File: src/rtl/branch_resolve_ctrl_pkg.sv
// Shared definitions for the branch resolve controller: B-type funct3 codes,
// FSM state encoding and the sequential PC step.
package branch_resolve_ctrl_pkg;

  localparam logic [2:0] F3_BEQ  = 3'b000;
  localparam logic [2:0] F3_BNE  = 3'b001;
  localparam logic [2:0] F3_BLT  = 3'b100;
  localparam logic [2:0] F3_BGE  = 3'b101;
  localparam logic [2:0] F3_BLTU = 3'b110;
  localparam logic [2:0] F3_BGEU = 3'b111;

  localparam int unsigned PC_STEP = 4;

  typedef enum logic [1:0] {
    Idle = 2'd0,
    Cmp  = 2'd1,
    Resp = 2'd2
  } brState_e;

  // funct3 010/011 have no B-type meaning
  function automatic logic isIllegalF3(input logic [2:0] funct3);
    return (funct3 == 3'b010) || (funct3 == 3'b011);
  endfunction

endpackage

File: src/rtl/branch_comparator.sv
// Branch comparator: equality and signed/unsigned less-than of two operands.
module branch_comparator #(
  parameter int unsigned XLEN = 32
) (
  input  logic [XLEN-1:0] input1,
  input  logic [XLEN-1:0] input2,
  input  logic            BrUn,
  output logic            BrLt,
  output logic            BrEq
);

  assign BrEq = (input1 == input2);
  assign BrLt = BrUn ? (input1 < input2) : ($signed(input1) < $signed(input2));

endmodule

File: src/rtl/branch_resolve_ctrl.sv
// Resolves one conditional branch per handshake: compares the registered operands,
// computes the correct next PC and flags mispredicts for the fetch redirect.
module branch_resolve_ctrl
  import branch_resolve_ctrl_pkg::*;
#(
  parameter int unsigned XLEN  = 32,
  parameter int unsigned CNT_W = 16
) (
  input  logic             clk,
  input  logic             rst,
  input  logic             flush,
  input  logic             req_valid,
  output logic             req_ready,
  input  logic [2:0]       req_funct3,
  input  logic [XLEN-1:0]  req_pc,
  input  logic [XLEN-1:0]  req_imm,
  input  logic [XLEN-1:0]  req_rs1,
  input  logic [XLEN-1:0]  req_rs2,
  input  logic             req_pred_taken,
  output logic             res_valid,
  input  logic             res_ready,
  output logic             res_taken,
  output logic [XLEN-1:0]  res_npc,
  output logic             res_redirect,
  output logic             res_illegal,
  output logic             res_misalign,
  output logic [CNT_W-1:0] stat_branches,
  output logic [CNT_W-1:0] stat_mispred
);

  brState_e        state;
  logic [2:0]      funct3Q;
  logic [XLEN-1:0] pcQ;
  logic [XLEN-1:0] immQ;
  logic [XLEN-1:0] rs1Q;
  logic [XLEN-1:0] rs2Q;
  logic            predQ;

  logic            brLt;
  logic            brEq;
  logic            condTaken;
  logic            illegal;
  logic            misalign;
  logic            redirect;
  logic [XLEN-1:0] target;
  logic [XLEN-1:0] fallThrough;
  logic [XLEN-1:0] nextPc;
  logic            resHandshake;

  branch_comparator #(
    .XLEN(XLEN)
  ) uComparator (
    .input1(rs1Q),
    .input2(rs2Q),
    .BrUn  (funct3Q[1]),
    .BrLt  (brLt),
    .BrEq  (brEq)
  );

  always_comb begin
    condTaken = 1'b0;
    case (funct3Q)
      F3_BEQ:  condTaken = brEq;
      F3_BNE:  condTaken = ~brEq;
      F3_BLT:  condTaken = brLt;
      F3_BGE:  condTaken = ~brLt;
      F3_BLTU: condTaken = brLt;
      F3_BGEU: condTaken = ~brLt;
      default: condTaken = 1'b0;
    endcase
  end

  always_comb begin
    illegal     = isIllegalF3(funct3Q);
    target      = pcQ + immQ;
    fallThrough = pcQ + XLEN'(PC_STEP);
    misalign    = condTaken & (target[1:0] != 2'b00);
    // A misaligned target is reported instead of redirected; fetch keeps the fall-through
    nextPc      = (condTaken & ~misalign) ? target : fallThrough;
    redirect    = (condTaken != predQ) & ~misalign & ~illegal;
  end

  assign req_ready    = (state == Idle) & ~flush & ~rst;
  assign resHandshake = res_valid & res_ready;

  always_ff @(posedge clk or posedge rst) begin
    if (rst) begin
      state         <= Idle;
      funct3Q       <= '0;
      pcQ           <= '0;
      immQ          <= '0;
      rs1Q          <= '0;
      rs2Q          <= '0;
      predQ         <= 1'b0;
      res_valid     <= 1'b0;
      res_taken     <= 1'b0;
      res_npc       <= '0;
      res_redirect  <= 1'b0;
      res_illegal   <= 1'b0;
      res_misalign  <= 1'b0;
      stat_branches <= '0;
      stat_mispred  <= '0;
    end else begin
      // Handshake is counted even when a flush arrives in the same cycle
      if (resHandshake) begin
        if (stat_branches != '1) begin
          stat_branches <= stat_branches + CNT_W'(1);
        end
        if (res_redirect && (stat_mispred != '1)) begin
          stat_mispred <= stat_mispred + CNT_W'(1);
        end
      end

      case (state)
        Idle: begin
          if (req_valid && req_ready) begin
            funct3Q <= req_funct3;
            pcQ     <= req_pc;
            immQ    <= req_imm;
            rs1Q    <= req_rs1;
            rs2Q    <= req_rs2;
            predQ   <= req_pred_taken;
            state   <= Cmp;
          end
        end
        Cmp: begin
          if (flush) begin
            state <= Idle;
          end else begin
            res_valid    <= 1'b1;
            res_taken    <= condTaken;
            res_npc      <= nextPc;
            res_redirect <= redirect;
            res_illegal  <= illegal;
            res_misalign <= misalign;
            state        <= Resp;
          end
        end
        Resp: begin
          if (res_ready || flush) begin
            res_valid <= 1'b0;
            state     <= Idle;
          end
        end
        default: state <= Idle;
      endcase
    end
  end

endmodule

File: config.mk
export PLATFORM = asap7
export DESIGN_NAME = branch_resolve_ctrl
export DESIGN_NICKNAME = d
export VERILOG_FILES = /design/src/rtl/branch_resolve_ctrl_pkg.sv /design/src/rtl/branch_comparator.sv /design/src/rtl/branch_resolve_ctrl.sv
export SDC_FILE = /design/constraint.sdc
export NUM_CORES = 1
export LEC_CHECK = 0
export BUFFER_PORTS_ARGS = -buffer_cell BUFx2_ASAP7_75t_R
export CELL_PAD_IN_SITES_DETAIL_PLACEMENT = 1
export CELL_PAD_IN_SITES_GLOBAL_PLACEMENT = 2
export CORE_AREA = 0.8 0.8 26.8 19.3
export CORNER = TC
export DETAILED_ROUTE_END_ITERATION = 8
export DIE_AREA = 0 0 27.6 20.1
export PLACE_DENSITY_LB_ADDON = 0.1
export SLEW_MARGIN = 20
export SYNTH_ARGS = -nofsm -noshare
export SYNTH_HDL_FRONTEND = slang
export SYNTH_SLANG_ARGS = --single-unit
File: constraint.sdc
# times in ps, capacitances in fF
create_clock -name clk -period 1135 [get_ports clk]
set_input_delay 56.75 -clock clk [delete_from_list [all_inputs] [get_ports clk]]
set_output_delay 56.75 -clock clk [all_outputs]
set_load 10 [all_outputs]
==> summary.md, run 1 <==
| Metric | Value |
|---|---|
| Leading area contributor after synthesis | `DFFASRHQNx1_ASAP7_75t_R` |
| Post-route non-filler standard cell count | `1937` |
| Clock root buffer | `BUFx8_ASAP7_75t_R` |
| HPWL Detailed | `3.01 mm` |
| Critical Path Start | `state[0]` |
| Port buffer count | `206` |
| CTS H-Tree Depth | `1` |
| Pin count of the biggest net entering global routing | `115` |
| DRT Pass-1 Iters | `4` |
| Unrepaired setup endpoints after global routing | `no` |
| Starting Density | `38.3%` |
| Final design utilization | `46.6%` |
| Total number of nets in the final design | `1895` |
| Post-route minimum period | `638 ps` |
| Later-pin clock latency in the skew report | `83 ps` |
| Final Setup Violations | `0` |
| Std-Cell Core Area | `477 um2` |
| Fraction of synthesis flops using an asynchronous set or reset pin | `100%` |
| Bufs on Longest Clock Path | `3` |
| Count of instances resized after the clock tree is built | `0` |
| Synthesized-area fraction occupied by ao, oa, aoi and oai cells | `20.8%` |
| Area share of the largest cell type after synthesis | `42.1%` |
| Power per unit of standard cell area | `4510 mW/mm2` |
| Total negative setup slack | `0 ps` |
| Synthesis-stage register bit count | `203` |
| List of cells traversed by the critical path | `AND4x1 > BUFx3 > NAND2x1 > BUFx6f > BUFx24 > BUFx6f > NAND2x1 > OA21x2` |
| Drt initial violations | `327` |
| Chip width | `around 28 um` |
| Max Fanout on Critical Path | `89` |
| Clock tree from TritonCTS | `built` |
| Per-cell routed wire length | `2.18 um` |
| Fraction of final layout cells sized beyond drive strength 1 | `46.8%` |
| Setup Crit Path Kind | `flop to flop` |
| Simple-gate share of the synthesized area | `16.6%` |
| Slowest stage cell, crit path | `NAND2x1_ASAP7_75t_R` |
| F_max | `~1600 MHz` |
| Nature of the critical path startpoint | `flop` |
| Number of warning messages in the yosys log | `1` |
| Global-route wire length before repair | `6.58 mm` |
| GPL Wtd Cong | `0.559` |
| Vias | `13149` |
| Number of pins exceeding their max-slew limit in the final report | `0` |
| Chip height | `between 20 and 25 um` |
| R2r startpoint | `state[0]` |
| Run status | `complete, no violations` |
| Clock transition at the register clock pins on the worst setup and hold paths after CTS | `16 ps` |
| Antenna diode count | `0` |
| Mean instance size in the synthesized netlist | `0.144 um2` |
| Max Cap Viol | `0` |
| Synthesized instance count | `1272` |
| Residual DRC count | `0` |
| Hold WC Path Type | `primary input to async pin` |
| Floorplan die area | `555 um2` |
| Maximum VDD drop | `0.00186 V` |
| Vias in the first global route | `12649` |
| Number of nets still failing antenna checks after routing | `0` |
| Worst-Margin Slew | `273 ps` |
| Post-synthesis adder-cell area fraction | `around 2.4%` |
| Prevailing post-synth register cell | `DFFASRHQNx1_ASAP7_75t_R` |
| Setup fix buffers added after clock tree synthesis | `0` |
| Num rows | `68` |
| Power Total | `1.00 mW` |
| Overall Global Routing Usage | `9.06%` |
| Number of cells after detailed placement | `1779` |
| Total length of routed wires | `4.22 mm` |
| Total number of clock tree sinks | `203` |
| Commonest cells post-synth | `DFFASRHQNx1_ASAP7_75t_R, OA21x2_ASAP7_75t_R, INVx1_ASAP7_75t_R` |
| Number of buffers added to fix hold violations after cts | `roughly 130` |
| Maximum clock skew at final layout | `9.02 ps` |
| Lkg Pwr | `156 nW` |
| Post-synthesis sequential area ratio | `42.1%` |
| Number of distinct library cells after synthesis | `35` |
| CP endpoint kind | `flop` |
| Data arrival time of the critical path | `699 ps` |
| Main combinational cell family by area after synthesis | `compound AO/OA/AOI/OAI gates` |
| Number of buffers created by CTS | `14` |
| Leading cell types by total area after synthesis | `DFFASRHQNx1_ASAP7_75t_R, OA21x2_ASAP7_75t_R, XNOR2x2_ASAP7_75t_R` |
| Top-count cell post-synth | `DFFASRHQNx1_ASAP7_75t_R` |
| WP data required | `1196 ps` |
| Growth of design area from synthesis to finish | `21.8%` |
| Number of hold-slack violations in the final timing report | `0` |
| Worst hold slack | `3.16 ps` |
| Rel. slew slack | `14.7%` |
| Final worst path period share | `56.2%` |
| Ports placed on the boundary | `207` |
| Residual overflow from global routing | `0` |
| Post-synthesis xor/xnor area fraction | `a little under an eighth` |
| Via density | `6.79` |
| Synthesized area | `~180 um2` |
| Max stage delay on crit path | `81 ps` |
==> area by class of cell <==
| class | instances | area [um2] |
|---|---|---|
| clock buffers | 22 | 5.48 |
| clock inverters | 2 | 0.262 |
| fillers | 3149 | 254 |
| inverters | 136 | 5.99 |
| multi-input cells | 852 | 93.8 |
| flip-flops and latches | 203 | 77.0 |
| well taps | 171 | 4.99 |
| tie cells | 203 | 8.88 |
| repair buffers | 348 | 26.1 |
==> placed cells by master, fill, tap and decap left out, types with 4 or more instances in the layout <==
master and count:
XNOR2x2_ASAP7_75t_R 80, DFFASRHQNx1_ASAP7_75t_R 203, BUFx8_ASAP7_75t_R 5, TIEHIx1_ASAP7_75t_R 203, AO22x1_ASAP7_75t_R 7, AO221x1_ASAP7_75t_R 6
AND3x1_ASAP7_75t_R 14, MAJx2_ASAP7_75t_R 33, NOR2x1_ASAP7_75t_R 20, AND4x1_ASAP7_75t_R 18, OR3x1_ASAP7_75t_R 35, AO21x1_ASAP7_75t_R 84
OA211x2_ASAP7_75t_R 15, AOI22x1_ASAP7_75t_R 7, NAND3x1_ASAP7_75t_R 6, INVx1_ASAP7_75t_R 135, OR5x1_ASAP7_75t_R 9, OR2x2_ASAP7_75t_R 38
BUFx3_ASAP7_75t_R 4, BUFx16f_ASAP7_75t_R 12, AND2x2_ASAP7_75t_R 42, OA22x2_ASAP7_75t_R 5, OAI21x1_ASAP7_75t_R 25, XOR2x2_ASAP7_75t_R 52
BUFx2_ASAP7_75t_R 341, NAND2x1_ASAP7_75t_R 130, AOI21x1_ASAP7_75t_R 14, OR4x1_ASAP7_75t_R 15, OA21x2_ASAP7_75t_R 179, BUFx6f_ASAP7_75t_R 4
AND5x1_ASAP7_75t_R 4
==> per-stage QoR <==
stage / setup WS, ps / area (um2)
floorplan: 194 / 191
global placement: 515 / 207
detailed placement: 507 / 207
CTS: 503 / 222
global route: 486 / 222
finish: 497 / 222
==> path summary, 6_finish.rpt <==
path | to | slack [ps] | cells past startpoint
setup / recovery | immQ[6] | 497 | 8
hold / removal | immQ[28] | 3 | 3
setup reg to reg | immQ[6] | 497 | 8
hold reg to reg | res_npc[15] | 58 | 1
max in group asynchronous | stat_branches[11] | 978 | 4
min in group clk | res_valid | 7 | 3
==> flip-flops by register name (all words and copies together), names as in the netlist <==
register	cells
res_misalign	1
res_taken	1
immQ	32
rs2Q	32
funct3Q	3
res_illegal	1
stat_branches	16
state	2
res_npc	32
res_valid	1
stat_mispred	16
predQ	1
rs1Q	32
res_redirect	1
pcQ	32
==> power breakdown <==
group / leakage (nW) / switching (mW) / internal (mW)
clock network: 8.75 / 0.0797 / 0.102
logic: 110 / 0.255 / 0.234
registers: 37.8 / 0.0636 / 0.268
total: 156 / 0.398 / 0.604
==> cell families after synthesis <==
kind of cell | after synthesis
compound gates | 356
simple gates | 331
buf+inv | 216
flops | 203
xor+xnor | 132
fa+ha+maj | 33
other cells | 1
==> worst max-delay path: cells and delay by family, from the launching register on <==
kind            cells  cell delay (ps)
compound gates      1               28
simple gates        3              159
buf+inv             4              233
flops               1               75
==> layer usage <==
layer | share of wire [%] | track usage (%) | vias to the layer above | routed length, um
M1 | - | - | 4990 | -
M6 | 0 | 0 | 0 | 0
M2 | 46 | 23.3 | 7513 | 1920
M7 | 0 | 0 | - | 0
M5 | 3.8 | 2.02 | 2 | 161
M4 | 5.1 | 1.88 | 163 | 215
M3 | 45 | 17.2 | 481 | 1920
No activity file was read; power rests on OpenSTA's default activity.
==> run 2: changes to the inputs <==
--- a/config.mk
+++ b/config.mk
@@ -8,10 +8,10 @@
 export BUFFER_PORTS_ARGS = -buffer_cell BUFx2_ASAP7_75t_R
 export CELL_PAD_IN_SITES_DETAIL_PLACEMENT = 1
 export CELL_PAD_IN_SITES_GLOBAL_PLACEMENT = 2
-export CORE_AREA = 0.8 0.8 26.8 19.3
+export CORE_AREA = 0.8 0.8 28.3 20.3
 export CORNER = TC
 export DETAILED_ROUTE_END_ITERATION = 8
-export DIE_AREA = 0 0 27.6 20.1
+export DIE_AREA = 0 0 29.1 21.1
 export PLACE_DENSITY_LB_ADDON = 0.1
 export SLEW_MARGIN = 20
 export SYNTH_ARGS = -nofsm -noshare
==> constraint.sdc (replaced) <==
# times in ps, capacitances in fF
create_clock -name clk -period 586 [get_ports clk]
set_input_delay 29.3 -clock clk [delete_from_list [all_inputs] [get_ports clk]]
set_output_delay 29.3 -clock clk [all_outputs]
set_load 10 [all_outputs]
==> summary.md, run 2 (same netlist as run 1, synthesis figures left out) <==
| Metric | Value |
|---|---|
| Run status | `complete, no violations` |
| Clock root buffer | `BUFx8_ASAP7_75t_R` |
| Slowest stage cell, crit path | `OR5x1_ASAP7_75t_R` |
| Detailed-routed wire length on M3 | `around 2.1 mm` |
| Antenna diode count | `0` |
| Num rows | `72` |
| Growth of design area from synthesis to finish | `32.4%` |
| Max Fanout on Critical Path | `5` |
| Most common cell after layout, fill and taps aside | `BUFx2_ASAP7_75t_R` |
| Via density | `6.52` |
| Clock tree from TritonCTS | `built` |
| Post-route M2 wirelength | `2.17 mm` |
| Total length of routed wires | `around 4.7 mm` |
| Final Setup Violations | `0` |
| WP data required | `646 ps` |
| Total negative setup slack | `0 ps` |
| Combinational group share of total power | `51.4%` |
| Lkg Pwr | `176 nW` |
| Per-cell routed wire length | `about 2.1 um` |
| Post-route minimum period | `566 ps` |
| Reg power frac | `about a third` |
| HPWL Detailed | `between 3 and 4 mm` |
| Setup slack after placement | `21.8 ps` |
| Chip width | `a little under 30 um` |
| Total number of clock tree sinks | `roughly 200` |
| Chip height | `21.1 um` |
| Maximum clock skew at final layout | `around 9.4 ps` |
| Post-route non-filler standard cell count | `2199` |
| CTS H-Tree Depth | `1` |
| Hold WC Path Type | `primary input to flop` |
| Residual DRC count | `0` |
| Clock transition at the register clock pins on the worst setup and hold paths after CTS | `18 ps` |
| Nature of the critical path startpoint | `flop` |
| Data arrival time of the critical path | `626 ps` |
| Fraction of power consumed by the clock network | `between 10% and 20%` |
| Power Total | `about 2 mW` |
| Bufs on Longest Clock Path | `3` |
| Drt initial violations | `202` |
| Floorplan die area | `614 um2` |
| CP endpoint kind | `flop` |
| Number of buffers created by CTS | `14` |
| Vias in the first global route | `14006` |
| Port buffer count | `206` |
| Residual overflow from global routing | `0` |
| Highest-count cells in the layout ignoring fill and taps | `BUFx2_ASAP7_75t_R, DFFASRHQNx1_ASAP7_75t_R, TIEHIx1_ASAP7_75t_R, OA21x2_ASAP7_75t_R, INVx1_ASAP7_75t_R` |
| Number of hold-slack violations in the final timing report | `0` |
| Max Cap Viol | `0` |
| Starting Density | `34.2%` |
| Max stage delay on crit path | `between 60 and 70 ps` |
| Switching power share of the total | `around two fifths` |
| Final worst path period share | `96.5%` |
| Rel. slew slack | `23.2%` |
| Setup Crit Path Kind | `flop to flop` |
| Worst hold slack | `3.95 ps` |
| Global-route wire length before repair | `7.26 mm` |
| Switching component of the power | `between 0.7 and 0.8 mW` |
| GPL Wtd Cong | `between 0.5 and 0.6` |
| Flop-to-flop setup slack | `a little over 20 ps` |
| Most prevalent standard cell on the critical path | `OR5x1_ASAP7_75t_R` |
| Total number of nets in the final design | `2149` |
| Area occupied by multi-input gates | `93.8 um2` |
| Number of cells after detailed placement | `about 1800` |
| Power per unit of standard cell area | `8230 mW/mm2` |
| Pin count of the biggest net entering global routing | `140` |
| DRT Pass-1 Iters | `4` |
| List of cells traversed by the critical path | `OR5x1 > OR5x1 > OR4x1 > OR5x1 > OR4x1 > OR3x1 > OR3x1 > OR2x2 > OR2x2 > NAND3x1 > AND5x1` |
| Ports placed on the boundary | `207` |
| Number of pins exceeding their max-slew limit in the final report | `0` |
| Wire length on M4 | `213 um` |
| Worst-Margin Slew | `246 ps` |
| Worst Slack Setup Final | `20.4 ps` |
| Fraction of final layout cells sized beyond drive strength 1 | `53.4%` |
| Seq. cell area | `77.0 um2` |
| Vias | `14346` |
| Number of nets still failing antenna checks after routing | `0` |
| Std-Cell Core Area | `approximately 530 um2` |
| Filler instances | `3633` |
| F_max | `1770 MHz` |
| Maximum VDD drop | `0.00420 V` |
| Overall Global Routing Usage | `a little under a tenth` |
| Later-pin clock latency in the skew report | `85 ps` |
| Unrepaired setup endpoints after global routing | `no` |
| Cell internal pwr | `1.20 mW` |
-- run 2: metrics by stage --
step	area [um2]	util, %
2_1_floorplan	191	-
3_3_place_gp	208	39.0
3_5_place_dp	208	39.0
4_1_cts	239	44.7
5_1_grt	242	45.3
6_report	242	45.3
-- run 2: worst paths after layout --
check	from	to	depth (start not counted)
worst max-delay path	pcQ[4]	res_npc[31]	11
worst max register to register	pcQ[4]	res_npc[31]	11
worst min register to register	res_npc[17]	res_npc[17]	1
worst min-delay path	req_imm[17]	immQ[17]	4
max in group asynchronous	rst	pcQ[2]	7
min in group asynchronous	rst	funct3Q[1]	5
-- run 2: layout make-up --
type                       count  area share (%)
tie                          203            3.67
multi-input combinational    852            38.8
sequential                   203            31.8
inverter                     136            2.49
timing repair buffer         602            18.9
clock inverter                 3           0.102
clock buffer                  19            2.07
tap                          181            2.18
-- run 2: power by group through the flow --
stage	registers [mW]	clock network, mW	logic (mW)
after floorplan	0.606	0	0.847
after global placement	0.642	0	0.955
after detailed placement	0.643	0	0.958
after CTS	0.635	0.343	1.02
after global routing	0.643	0.356	1.07
final	0.633	0.335	1.02
-- run 2: worst max-delay path: cells and delay by family, from the launching register on --
kind / cells / cell delay [ps]
simple gates: 11 / 477
flops: 1 / 61
-- run 2: repair_timing --
action	in CTS	in global routing
setup buffers	0	0
hold buffers	348	22
resized for setup	0	0
endpoints found under the hold margin	164	22
-- run 2: routing by layer --
| metal | share of wire [%] | GRT usage (%) | vias to the layer above |
|---|---|---|---|
| M7 | 0 | 0 | - |
| M6 | 0 | 0 | 2 |
| M5 | 3.1 | 1.82 | 2 |
| M4 | 4.6 | 1.63 | 158 |
| M3 | 46 | 17.4 | 501 |
| M2 | 46 | 23.4 | 8187 |
| M1 | - | - | 5496 |
==> run 3: changes to the inputs <==
--- a/config.mk
+++ b/config.mk
@@ -13,6 +13,7 @@
 export DETAILED_ROUTE_END_ITERATION = 8
 export DIE_AREA = 0 0 29.1 21.1
 export PLACE_DENSITY_LB_ADDON = 0.1
+export REMOVE_ABC_BUFFERS = 1
 export SLEW_MARGIN = 20
 export SYNTH_ARGS = -nofsm -noshare
 export SYNTH_HDL_FRONTEND = slang
==> summary.md, run 3 (same netlist as run 1, synthesis figures left out) <==
| Metric | Value |
|---|---|
| Run status | `complete, no violations` |
| Per-cell routed wire length | `2.06 um` |
| Setup Crit Path Kind | `flop to flop` |
| Data arrival time of the critical path | `628 ps` |
| Clock root buffer | `BUFx8_ASAP7_75t_R` |
| Register-to-Register Path Depth | `11` |
| Fraction of power consumed by the clock network | `16.6%` |
| Global-route wire length before repair | `7.08 mm` |
| Antenna diode count | `0` |
| Hold WC Path Type | `primary input to flop` |
| Post-route minimum period | `565 ps` |
| Reg power frac | `31.9%` |
| Final worst path period share | `96.4%` |
| Unrepaired setup endpoints after global routing | `no` |
| F_max | `1770 MHz` |
| Clock transition at the register clock pins on the worst setup and hold paths after CTS | `16 ps` |
| Cell internal pwr | `1.19 mW` |
| Combinational group share of total power | `51.4%` |
| Vias in the first global route | `13781` |
| Filler instances | `roughly 3700` |
| Most common cell after layout, fill and taps aside | `BUFx2_ASAP7_75t_R` |
| Std-Cell Core Area | `534 um2` |
| Count of instances resized after the clock tree is built | `0` |
| GPL Wtd Cong | `0.533` |
| Critical Path Start | `pcQ[5]` |
| Starting Density | `34.2%` |
| Slowest stage cell, crit path | `DFFASRHQNx1_ASAP7_75t_R` |
| Max stage delay on crit path | `62 ps` |
| Number of cells after detailed placement | `around 1800` |
| WP data required | `649 ps` |
| Total length of routed wires | `4.51 mm` |
| DRT Pass-1 Iters | `4` |
| Fraction of final layout cells sized beyond drive strength 1 | `53.1%` |
| Residual overflow from global routing | `0` |
| Hold EP | `immQ[12]` |
| Maximum clock skew at final layout | `about 8.5 ps` |
| Power per unit of standard cell area | `8200 mW/mm2` |
| Ports placed on the boundary | `207` |
| Seq. cell area | `77.0 um2` |
| Number of buffers created by CTS | `14` |
| Nature of the critical path startpoint | `flop` |
| Setup slack after placement | `slightly below 20 ps` |
| CP endpoint kind | `flop` |
| Buffers & Inverters on Critical Path | `0` |
| Worst reg2reg path endpoint | `res_npc[31]` |
| Max Fanout on Critical Path | `6` |
| Maximum VDD drop | `0.00406 V` |
| Number of nets still failing antenna checks after routing | `0` |
| Highest-count cells in the layout ignoring fill and taps | `BUFx2_ASAP7_75t_R, DFFASRHQNx1_ASAP7_75t_R, TIEHIx1_ASAP7_75t_R, OA21x2_ASAP7_75t_R, INVx1_ASAP7_75t_R` |
| Power Total | `1.98 mW` |
| Lkg Pwr | `175 nW` |
| Crit-path leading delay family | `simple AND/OR/NAND/NOR gates` |
| Number of pins exceeding their max-slew limit in the final report | `0` |
| Setup fix buffers added after clock tree synthesis | `0` |
| CTS H-Tree Depth | `1` |
| Pin count of the biggest net entering global routing | `141` |
| Num rows | `slightly above 70` |
| Number of hold-slack violations in the final timing report | `0` |
| Switching power share of the total | `39.5%` |
| List of cells traversed by the critical path | `OR5x1 > OR5x1 > OR4x1 > OR5x1 > OR4x1 > OR3x1 > OR3x1 > OR2x2 > OR2x2 > NAND3x1 > AND5x1` |
| Worst-Margin Slew | `between 200 and 250 ps` |
| R2r startpoint | `pcQ[5]` |
| Area occupied by multi-input gates | `93.8 um2` |
| Flop-to-flop setup slack | `21 ps` |
| Rel. slew slack | `22.3%` |
| Switching component of the power | `0.781 mW` |
| Number of instances on the worst hold path | `4` |
| Post-route non-filler standard cell count | `about 2200` |
| Residual DRC count | `0` |
| Final design utilization | `45.1%` |
| Hold Path Origin | `req_imm[12]` |
| Chip height | `21.1 um` |
| Total number of nets in the final design | `approximately 2100` |
| Vias | `14044` |
| Clock tree from TritonCTS | `built` |
| Via density | `approximately 6.4` |
| Port buffer count | `206` |
| Bufs on Longest Clock Path | `3` |
| Most prevalent standard cell on the critical path | `OR5x1_ASAP7_75t_R` |
| Final Setup Violations | `0` |
| Max Cap Viol | `0` |
| Overall Global Routing Usage | `around 8.8%` |
| Chip width | `29.1 um` |
| Total number of clock tree sinks | `roughly 200` |
| HPWL Detailed | `just over 3 mm` |
| Later-pin clock latency in the skew report | `between 80 and 90 ps` |
| Floorplan die area | `about 610 um2` |
| Growth of design area from synthesis to finish | `31.9%` |
| Worst Slack Setup Final | `around 21 ps` |
| Drt initial violations | `247` |
[run 3: how the worst max path moves through the flow]
stage | cells past startpoint | end
3_5_place_dp | 11 | res_npc[31]
2_1_floorplan | 5 | funct3Q[0]
5_1_grt | 11 | res_npc[31]
3_3_place_gp | 11 | res_npc[31]
4_1_cts | 11 | res_npc[31]
6_report | 11 | res_npc[31]
[run 3: cell type report]
cell class,instances,area share [%]
clock buffer,20,2.06
clock inverter,2,0.0605
inverter,136,2.49
multi-input combinational,852,38.9
sequential,203,32.0
tap,181,2.19
tie,203,3.69
timing repair buffer,590,18.6
[run 3: worst reg2reg max path: stages (launching register included)]
cell                     delay, ps
DFFASRHQNx1_ASAP7_75t_R         62
OR5x1_ASAP7_75t_R               58
OR5x1_ASAP7_75t_R               55
OR4x1_ASAP7_75t_R               48
OR5x1_ASAP7_75t_R               60
OR4x1_ASAP7_75t_R               52
OR3x1_ASAP7_75t_R               52
OR3x1_ASAP7_75t_R               44
OR2x2_ASAP7_75t_R               29
OR2x2_ASAP7_75t_R               27
NAND3x1_ASAP7_75t_R             15
AND5x1_ASAP7_75t_R              43
[run 3: metal layers]
layer  wire (um)  global-route usage [%]
M7             0                       0
M6             0                       0
M5           139                    1.74
M4           232                    1.86
M3          2180                    18.0
M2          1960                    21.2
[run 3: through the flow]
step | cell area, um2 | setup TNS [ps] | hold slack [ps]
4_1_cts | 239 | 0 | 0.0465
3_3_place_gp | 208 | 0 | 39.8
5_1_grt | 241 | 0 | 0.126
6_report | 241 | 0 | 4.68
3_5_place_dp | 208 | 0 | 39.9
2_1_floorplan | 186 | -150868 | 35.2
[run 3: repair_timing]
action,in CTS,in global routing
endpoints found under the setup margin,0,0
hold endpoints to repair,149,12
hold buffers,344,12
[run 3: power groups by stage]
stage	clock network, mW	logic (mW)	registers [mW]
2_1_floorplan	0	0.805	0.636
3_5_place_dp	0	0.956	0.640
4_1_cts	0.336	1.02	0.633
6_report	0.328	1.02	0.631
5_1_grt	0.348	1.06	0.641
3_3_place_gp	0	0.954	0.640
